--- config.mk ---
export PLATFORM = asap7
export DESIGN_NAME = spi_receiver_flat
export DESIGN_NICKNAME = d
export VERILOG_FILES = /design/src/rtl/spi_pkg.sv /design/src/rtl/spi_receiver_if.sv /design/src/rtl/edge_detector.sv /design/src/rtl/spi_receiver.sv /design/src/flat_wrapper.sv
export SDC_FILE = /design/constraint.sdc
export NUM_CORES = 1
export LEC_CHECK = 0
export BUFFER_PORTS_ARGS = -buffer_cell BUFx2_ASAP7_75t_R
export CAP_MARGIN = 30
export CORE_MARGIN = 0.75
export CORE_UTILIZATION = 58
export CORNER = TC
export CTS_CLUSTER_SIZE = 16
export DETAILED_ROUTE_END_ITERATION = 8
export PLACE_DENSITY = 0.87
export SYNTH_ARGS = -nofsm -noshare
export SYNTH_HDL_FRONTEND = slang
export SYNTH_SLANG_ARGS = --single-unit
--- constraint.sdc ---
# times in ps, capacitances in fF
create_clock -name clk_i -period 440 [get_ports clk_i]
set_clock_uncertainty 5 [all_clocks]
set_input_delay 22 -clock clk_i [delete_from_list [all_inputs] [get_ports clk_i]]
set_output_delay 22 -clock clk_i [all_outputs]
set_load 1 [all_outputs]
--- src/rtl/spi_pkg.sv ---
// spi_pkg: shared SPI types and the receive shift helper
package spi_pkg;
    typedef enum logic {MSB_FIRST, LSB_FIRST} bit_order_t;
    typedef enum logic {IDLE, SHIFT} spi_rx_state_t;

    function automatic logic [7:0] shift_in(logic [7:0] sr, logic b, bit_order_t ord);
        return (ord == MSB_FIRST) ? {sr[6:0], b} : {b, sr[7:1]};
    endfunction
endpackage

--- src/rtl/spi_receiver_if.sv ---
// spi_receiver_if: controller-side bus of the SPI receive path
interface spi_receiver_if;
    import spi_pkg::*;
    logic       receive_i;
    logic       sample_i;
    logic       spi_miso_i;
    bit_order_t bit_order_i;
    logic       read_i;
    logic       clear_overrun_i;
    logic [7:0] data_o;
    logic       valid_o;
    logic       busy_o;
    logic       overrun_o;
    modport master (
        output receive_i, sample_i, spi_miso_i, bit_order_i, read_i, clear_overrun_i,
        input  data_o, valid_o, busy_o, overrun_o
    );
    modport slave (
        input  receive_i, sample_i, spi_miso_i, bit_order_i, read_i, clear_overrun_i,
        output data_o, valid_o, busy_o, overrun_o
    );
endinterface

--- src/rtl/edge_detector.sv ---
// edge_detector: single-cycle pulse on a selected edge, flagged in the edge's own cycle
module edge_detector #(
    parameter logic RISING    = 1'b1,
    parameter logic RESET_VAL = 1'b0
) (
    input  logic clk_i,
    input  logic rst_n_i,
    input  logic d_i,
    output logic edge_o
);
    logic prev_q;
    always_ff @(posedge clk_i or negedge rst_n_i)
        if (!rst_n_i) prev_q <= RESET_VAL;
        else          prev_q <= d_i;
    assign edge_o = RISING ? (d_i & ~prev_q) : (~d_i & prev_q);
endmodule

--- src/rtl/spi_receiver.sv ---
// spi_receiver: SPI serial-to-parallel byte receiver with holding register,
// valid/read handshake and sticky overrun flag
module spi_receiver
    import spi_pkg::*;
(
    input logic         clk_i,
    input logic         rst_n_i,
    spi_receiver_if.slave bus
);
    spi_rx_state_t state_q, state_d;
    bit_order_t    order_q;
    logic [2:0]    cnt_q;
    logic [7:0]    shreg_q, data_q, shifted;
    logic          valid_q, busy_q, overrun_q, start_edge, done;

    edge_detector #(.RISING(1'b1), .RESET_VAL(1'b0)) u_edge (
        .clk_i   (clk_i),
        .rst_n_i (rst_n_i),
        .d_i     (bus.receive_i),
        .edge_o  (start_edge)
    );

    assign shifted = shift_in(shreg_q, bus.spi_miso_i, order_q);

    always_comb begin
        done    = (state_q == SHIFT) && bus.sample_i && (cnt_q == 3'd7);
        state_d = (state_q == IDLE) ? (start_edge ? SHIFT : IDLE) : (done ? IDLE : SHIFT);
    end

    always_ff @(posedge clk_i or negedge rst_n_i)
        if (!rst_n_i) state_q <= IDLE;
        else          state_q <= state_d;

    always_ff @(posedge clk_i or negedge rst_n_i) begin
        if (!rst_n_i) begin
            cnt_q     <= '0;
            shreg_q   <= '0;
            order_q   <= MSB_FIRST;
            data_q    <= '0;
            valid_q   <= 1'b0;
            busy_q    <= 1'b0;
            overrun_q <= 1'b0;
        end else begin
            busy_q <= (state_d == SHIFT);
            if (state_q == IDLE && start_edge) begin
                cnt_q   <= '0;
                shreg_q <= '0;
                order_q <= bus.bit_order_i;
            end else if (state_q == SHIFT && bus.sample_i) begin
                cnt_q   <= cnt_q + 3'd1;
                shreg_q <= shifted;
            end
            // overwrite of an unread byte sets overrun; set beats clear
            if (done && valid_q && !bus.read_i) overrun_q <= 1'b1;
            else if (bus.clear_overrun_i)       overrun_q <= 1'b0;
            if (done) begin
                data_q  <= shifted;
                valid_q <= 1'b1;
            end else if (bus.read_i) begin
                valid_q <= 1'b0;
            end
        end
    end

    assign bus.data_o    = data_q;
    assign bus.valid_o   = valid_q;
    assign bus.busy_o    = busy_q;
    assign bus.overrun_o = overrun_q;
endmodule
--- src/flat_wrapper.sv ---
// flat-port wrapper written by rule: the top's interface ports become plain ports
module spi_receiver_flat import spi_pkg::*;
  (clk_i, rst_n_i, bus_receive_i, bus_sample_i, bus_spi_miso_i, bus_bit_order_i, bus_read_i, bus_clear_overrun_i, bus_data_o, bus_valid_o, bus_busy_o, bus_overrun_o);
  spi_receiver_if bus_i ();
  input logic clk_i;
  input logic rst_n_i;
  input wire logic [$bits(bus_i.receive_i)-1:0] bus_receive_i;
  input wire logic [$bits(bus_i.sample_i)-1:0] bus_sample_i;
  input wire logic [$bits(bus_i.spi_miso_i)-1:0] bus_spi_miso_i;
  input wire logic [$bits(bus_i.bit_order_i)-1:0] bus_bit_order_i;
  input wire logic [$bits(bus_i.read_i)-1:0] bus_read_i;
  input wire logic [$bits(bus_i.clear_overrun_i)-1:0] bus_clear_overrun_i;
  output wire logic [$bits(bus_i.data_o)-1:0] bus_data_o;
  output wire logic [$bits(bus_i.valid_o)-1:0] bus_valid_o;
  output wire logic [$bits(bus_i.busy_o)-1:0] bus_busy_o;
  output wire logic [$bits(bus_i.overrun_o)-1:0] bus_overrun_o;
  assign bus_i.receive_i = bus_receive_i;
  assign bus_i.sample_i = bus_sample_i;
  assign bus_i.spi_miso_i = bus_spi_miso_i;
  assign bus_i.bit_order_i = bus_bit_order_i;
  assign bus_i.read_i = bus_read_i;
  assign bus_i.clear_overrun_i = bus_clear_overrun_i;
  assign bus_data_o = bus_i.data_o;
  assign bus_valid_o = bus_i.valid_o;
  assign bus_busy_o = bus_i.busy_o;
  assign bus_overrun_o = bus_i.overrun_o;
  spi_receiver u_core (.clk_i(clk_i), .rst_n_i(rst_n_i), .bus(bus_i));
endmodule
==> impl_results.md, run 1 <==
- Synth area leader: DFFASRHQNx1
- Residual DRC: 0
- Most common cell after layout, fill and taps aside: BUFx2
- Max-Cap Viols: 0
- Final Cell Area: 20.5 um2
- Layout cell share with drive strength beyond 1: between 30% and 40%
- Critical path arrival: about 330 ps
- Pwr Total: just under 300 uW
- Worst EP required: approximately 470 ps
- Maximum fanout along the worst path: 20
- Share of Yosys cell area claimed by the top area cell type: 56.7%
- Slew Viols, Final: 0
- Vias in the first global route: around 1.1k
- Fin crit share: 66.9%
- Most frequent cells in the layout: BUFx2 (34), DFFASRHQNx1 (24), TIEHIx1 (24)
- Die footprint: about 46 um2
- Pin slew with the least headroom to its limit: 159 ps
- RSZ-0062 raised after global routing: no
- Synth warn: 1
- Hold WC Path Type: input pin to flop
- Setup crit end kind: flop
- Worst-Skew Late Latency: about 50 ps
- Via count: 1,106
- First-pass GRT wire length: between 400 and 500 um
- Synth top area cells: DFFASRHQNx1 (57%), AO21x1 (7.1%), AND2x2 (4.4%)
- Core ar.: 26.9 um2
- Slew HR: about half
- Layout area overhead: 27.9%
- CTS sink cnt: 24
- Syn_area_per_cell: about 0.15 um2
- Routed WL per cell: 1.36 um
- # H-tree levels: 1
- Total GRT Usage: around 8.3%
- Nets: about 170
- Setup TNS: 0 ps
- Setup violators final: 0
- Width of the die: 6.76 um
- I/O Buffers: 18
- Leak: roughly 12 nW
- Synth Register Bits: 24
- Worst-path clk slew: approximately 40 ps
- Rows: 19
- Power per Cell Area: between 10,000 and 15,000 nW/um2
- Mapped cell area: between 15 and 20 um2
- Post-DP HPWL: between 150 and 200 um
- Routed vias/inst: between 5 and 6
- Worst vdd ir: 7.31 mV
- Fmax: 3.40 GHz
- Postcts setup bufs: 0
- Pin count of the biggest net entering global routing: 25
- CTS Buf Count: 3
- Starting Density: between 50% and 60%
- ANT nets after route: 0
- Antenna Cells: 0
- Seq/Total Area, Yosys: 56.7%
- CTS tree: built
- Clk buf depth: 2
- I/O pins: 19
- # resized after CTS: 0
- Tmin final: ~290 ps
- CP Launch Type: flop
- Root Buffer: BUFx2
- Die Ht: 6.76 um
- Post-Syn Instances: 104
- Gr ovfl total: 0
- Initial DRT Pass Iterations: 3
- Placed cell area: between 15 and 20 um2
- Synth unique cells: 19
- Critical setup path kind: flop to flop
- Run status: completed
- Post-Route WL: between 200 and 300 um
- 1st-iter DRT viols: 42
- Gpl congestion: approximately 0.48
- Cts hold-fix bufs: 13
- Final hold vios: 0
[through the flow]
stage	cells	hold slack, ps	setup slack (ps)	utilization [%]
after floorplan	127	-4.16	214	-
after global placement	180	26.7	169	71.4
after detailed placement	180	26.6	165	71.4
after CTS	197	2.24	150	76.4
after global routing	197	2.07	136	76.4
final	197	1.66	146	76.4
[synth_stat cells, drive strengths merged]
| cell type | count |
|---|---|
| OAI22 | 4 |
| INV | 17 |
| AND2 | 8 |
| NAND2 | 8 |
| DFFASRHQN | 24 |
| AO21 | 13 |
| AO32 | 4 |
| XOR2 | 1 |
| OR3 | 2 |
| BUF | 3 |
| OR5 | 1 |
| NOR2 | 5 |
| OAI21 | 3 |
| OA21 | 6 |
| AND3 | 3 |
| TIEHI | 1 |
| NAND3 | 1 |
[layer usage]
metal,up-vias,wire length [um],GRT usage [%]
M1,427,-,-
M2,603,91,17.9
M3,63,136,16.9
M4,13,25,2.72
M5,0,12,3.21
M6,0,0,0
M7,-,0,0
[flip-flops by register name, indices dropped and copies added, names as in the netlist]
name,count
u_core.bus.data_o,8
u_core.bus.overrun_o,1
u_core.state_q,1
u_core.shreg_q,8
u_core.order_q,1
u_core.bus.valid_o,1
u_core.cnt_q,3
u_core.u_edge.prev_q,1
[power by group]
| part | switching [mW] | internal [mW] | total [mW] | leakage [nW] |
|---|---|---|---|---|
| logic | 0.0584 | 0.0688 | 0.127 | 7.38 |
| registers | 0.0253 | 0.102 | 0.128 | 4.10 |
| clock network | 0.0191 | 0.0147 | 0.0338 | 0.443 |
[logic make-up (layout without fill, tap and decap cells)]
group                  Yosys count  count (layout)  synth area share, %
AO/OA/AOI/OAI                   30              30                 19.6
AND/OR/NAND/NOR                 28              28                 15.9
flip-flops                      24              24                 56.7
XOR/XNOR                         1               1                0.999
buffers and inverters           20              52                 6.54
other                            1              24                0.272
[area by class of cell]
cell class | instances | area (um2)
timing repair buffer | 31 | 2.26
fill | 123 | 6.34
inverter | 17 | 0.758
tap | 38 | 1.11
multi-input combinational | 59 | 5.86
sequential | 24 | 9.10
tie | 24 | 1.05
clock buffer | 4 | 0.394
[worst max-delay path: stages, from the launching register on]
cell and delay (ps):
DFFASRHQNx1 85, OR5x1 112, OR3x1 49, OAI21x1 10
BUFx2 20
[path summary, 6_finish.rpt]
check / to / start / cells past startpoint / slack (ps)
max in group asynchronous: u_core.cnt_q[1]$_DFFE_PN0P_ / rst_n_i / 3 / 396
min reg2reg: u_core.shreg_q[2]$_DFFE_PN0P_ / u_core.shreg_q[2]$_DFFE_PN0P_ / 1 / 52
min in group asynchronous: u_core.bus.data_o[1]$_DFFE_PN0P_ / rst_n_i / 3 / 6
max: u_core.bus.overrun_o$_DFFE_PN0P_ / u_core.state_q$_DFF_PN0_ / 4 / 146
max reg2reg: u_core.bus.overrun_o$_DFFE_PN0P_ / u_core.state_q$_DFF_PN0_ / 4 / 146
min: u_core.bus.valid_o$_DFFE_PN0P_ / bus_read_i / 4 / 2
Note: power is estimated with default switching activity, not from simulation.
==> run 2, diff against run 1 <==
--- a/config.mk
+++ b/config.mk
@@ -5,14 +5,15 @@
 export SDC_FILE = /design/constraint.sdc
 export NUM_CORES = 1
 export LEC_CHECK = 0
+export ABC_AREA = 1
 export BUFFER_PORTS_ARGS = -buffer_cell BUFx2_ASAP7_75t_R
 export CAP_MARGIN = 30
 export CORE_MARGIN = 0.75
-export CORE_UTILIZATION = 58
+export CORE_UTILIZATION = 52
 export CORNER = TC
 export CTS_CLUSTER_SIZE = 16
 export DETAILED_ROUTE_END_ITERATION = 8
-export PLACE_DENSITY = 0.87
+export PLACE_DENSITY = 0.82
 export SYNTH_ARGS = -nofsm -noshare
 export SYNTH_HDL_FRONTEND = slang
 export SYNTH_SLANG_ARGS = --single-unit
==> constraint.sdc (replaced) <==
# times in ps, capacitances in fF
create_clock -name clk_i -period 250 [get_ports clk_i]
set_clock_uncertainty 5 [all_clocks]
set_input_delay 12.5 -clock clk_i [delete_from_list [all_inputs] [get_ports clk_i]]
set_output_delay 12.5 -clock clk_i [all_outputs]
set_load 1 [all_outputs]
==> run 2 against run 1 <==
Net effect: synthesized cell count rose by 20%; die area increased by 29%; clock power increased by 74%; critical path depth is the same; sequential power grew 46%; sequential share of layout area decreased by 7.5 points; final area grew 20%; critical endpoint is now u_core.shreg_q[1]$_DFFE_PN0P_; largest cell class is now multi-input combinational cells; largest power group is now combinational cells.
==> impl_results.md, run 2 <==
- Run status: completed (unchanged)
- Critical setup path kind: flop to flop (unchanged)
- Setup crit end kind: flop (unchanged)
- I/O Buffers: 18 (unchanged)
- CTS sink cnt: 24 (unchanged)
- Slew Viols, Final: 0 (unchanged)
- Final Core Density: 67.5% (was 76.4%)
- Routed WL per cell: 1.27 um (was 1.36 um)
- Routed vias/inst: 5.41 (was 5.61)
- Most common cell after layout, fill and taps aside: BUFx2 (unchanged)
- Critical path arrival: 243 ps (was 328 ps)
- # resized after CTS: 0 (unchanged)
- Synth unique cells: 21 (was 19)
- Tmin final: 218 ps (was 294 ps)
- Initial DRT Pass Iterations: 2 (was 3)
- # H-tree levels: 1 (unchanged)
- Psw: 216 uW (was 103 uW)
- Crit. Startpoint: u_core.state_q$_DFF_PN0_ (unchanged)
- R2R Path Start: u_core.state_q$_DFF_PN0_ (unchanged)
- Comb power frac: 49.0% (was 44.1%)
- Worst-path clk slew: 40 ps (about the same)
- Post-Syn Instances: 125 (was 104)
- Residual DRC: 0 (unchanged)
- Final hold vios: 0 (unchanged)
- Synth top area cells: DFFASRHQNx1 (46%), OAI21x1 (21%), NOR2x1 (10%) (was DFFASRHQNx1 (57%), AO21x1 (7.1%), AND2x2 (4.4%))
- Rows: 22 (was 19)
- First-pass GRT wire length: 535 um (was 455 um)
- Layout area overhead: 24.6% (was 27.9%)
- Power per Cell Area: 19,500 nW/um2 (was 14,100 nW/um2)
- Leak: 16.4 nW (was 11.9 nW)
- Clk pwr share: 12.2% (was 11.7%)
- Maximum fanout along the worst path: 9 (was 20)
- Antenna Cells: 0 (unchanged)
- Starting Density: 54.2% (was 59.7%)
- Seq/Total Area, Yosys: 45.9% (was 56.7%)
- CP Launch Type: flop (unchanged)
- I/O pins: 19 (unchanged)
- Setup TNS: 0 ps (unchanged)
- Part of the power in registers: 38.7% (was 44.2%)
- Width of the die: 7.67 um (was 6.76 um)
- Pint: 266 uW (was 186 uW)
- Most frequent cell after synthesis: OAI21x1 (was DFFASRHQNx1)
- Root Buffer: BUFx2 (unchanged)
- Syn_area_per_cell: 0.159 um2 (was 0.154 um2)
- Worst vdd ir: 5.41 mV (was 7.31 mV)
- 1st-iter DRT viols: 16 (was 42)
- Max-Cap Viols: 0 (unchanged)
- Non-Filler Instances: 230 (was 197)
- Fmax: 4.59 GHz (was 3.40 GHz)
- Synth area leader: DFFASRHQNx1 (unchanged)
- Vias in the first global route: 1,240 (was 1,058)
- Post-Route WL: 293 um (was 267 um)
- Most frequent cells in the layout: BUFx2 (37), OAI21x1 (35), DFFASRHQNx1 (24), TIEHIx1 (24), NOR2x1 (23) (was BUFx2 (34), DFFASRHQNx1 (24), TIEHIx1 (24))
- Worst EP required: 275 ps (was 474 ps)
- Gr ovfl total: 0 (unchanged)
- Layout cell share with drive strength beyond 1: 32.8% (was 32.1%)
- Die Ht: 7.67 um (was 6.76 um)
- Setup violators final: 0 (unchanged)
- Pin slew with the least headroom to its limit: 106 ps (was 159 ps)
- Worst-Skew Late Latency: 48 ps (was 49 ps)
- Hold Worst Slack: 8.91 ps (was 1.66 ps)
- Post-DP HPWL: 223 um (was 194 um)
- Fin crit share: 87.2% (was 66.9%)
- CTS Buf Count: 3 (unchanged)
- ANT nets after route: 0 (unchanged)
- Die footprint: 58.9 um2 (was 45.7 um2)
- Synth warn: 1 (unchanged)
- Synth top cells by count: OAI21x1 (35), DFFASRHQNx1 (24), NOR2x1 (23) (was DFFASRHQNx1 (24), INVx1 (16), AO21x1 (13))
- Hold WC Path Type: input pin to flop (unchanged)
- Dpl cells: 210 (was 180)
- Synth Register Bits: 24 (unchanged)
- Gpl congestion: 0.490 (was 0.480)
- Share of Yosys cell area claimed by the top area cell type: 45.9% (was 56.7%)
- Slew HR: 66.9% (was 50.4%)
- Asr flop ratio synth: 100% (unchanged)
- Net Sw Frac: 44.8% (was 35.6%)
- CTS tree: built (unchanged)
- Nets: 195 (was 168)
- Core ar.: 36.6 um2 (was 26.9 um2)
- Total GRT Usage: 7.18% (was 8.25%)
- Pin count of the biggest net entering global routing: 25 (unchanged)
- Ys flop type: DFFASRHQNx1 (unchanged)
- Via count: 1,245 (was 1,106)
- Clk buf depth: 2 (unchanged)
- Hold Startpoint: bus_spi_miso_i (was bus_read_i)
- Mapped cell area: 19.8 um2 (was 16.1 um2)
- RSZ-0062 raised after global routing: no (unchanged)
## run 2: power by group through the flow
stage	registers, mW	logic [mW]	clock network (mW)
finish	0.187	0.236	0.0589
global route	0.190	0.252	0.0640
CTS	0.187	0.238	0.0602
detailed placement	0.191	0.234	0
global placement	0.190	0.232	0
floorplan	0.188	0.203	0
## run 2: path summary, 6_finish.rpt
path	cells after the start	slack [ps]	to
max reg2reg	4	32	u_core.shreg_q[1]$_DFFE_PN0P_
min in group asynchronous	4	14	u_core.u_edge.prev_q$_DFF_PN0_
max	4	32	u_core.shreg_q[1]$_DFFE_PN0P_
min	5	9	u_core.shreg_q[0]$_DFFE_PN0P_
min reg2reg	1	50	u_core.shreg_q[7]$_DFFE_PN0P_
max in group asynchronous	4	197	u_core.bus.data_o[3]$_DFFE_PN0P_
## run 2: cells by family (layout without fill, tap and decap cells)
group / Yosys count / after routing / share of synthesized area [%]
buf+inv: 20 / 58 / 7.14
other cells: 1 / 24 / 0.221
compound gates: 39 / 39 / 22.7
flops: 24 / 24 / 45.9
xor+xnor: 1 / 1 / 0.809
simple gates: 40 / 40 / 23.2
## run 2: final cells by class
cell class                 count  area, um2
clock buffer                   4      0.394
tie                           24       1.05
timing repair buffer          37       2.74
multi-input combinational     80       9.26
sequential                    24       9.10
tap                           44       1.28
inverter                      17      0.860
fill                         186       11.9
## run 2: per-layer routing
layer | vias to the layer above | wire, um | global-route usage (%)
M7 | - | 0 | 0
M6 | 0 | 0 | 0
M5 | 0 | 9 | 1.82
M4 | 13 | 27 | 2.01
M3 | 62 | 145 | 14.8
M2 | 679 | 111 | 16.3
M1 | 491 | - | -
## run 2: critical path, stage by stage (launching register included)
cell and delay [ps]:
DFFASRHQNx1 76, BUFx3 30, NAND3x2 34, NAND2x2 35, OAI21x1 19
## run 2: what timing repair did
item                                   in CTS  in global routing
hold buffers                               16                  0
setup buffers                               0                  0
endpoints found under the hold margin      34                  0
## run 2: through the flow
step | total power [mW] | cell area [um2] | setup slack [ps]
after global placement | 0.422 | 23.1 | 38.1
after detailed placement | 0.425 | 23.1 | 34.0
after global routing | 0.506 | 24.7 | 24.2
final | 0.482 | 24.7 | 32.1
after floorplan | 0.391 | 20.8 | 46.3
after CTS | 0.485 | 24.7 | 31.4
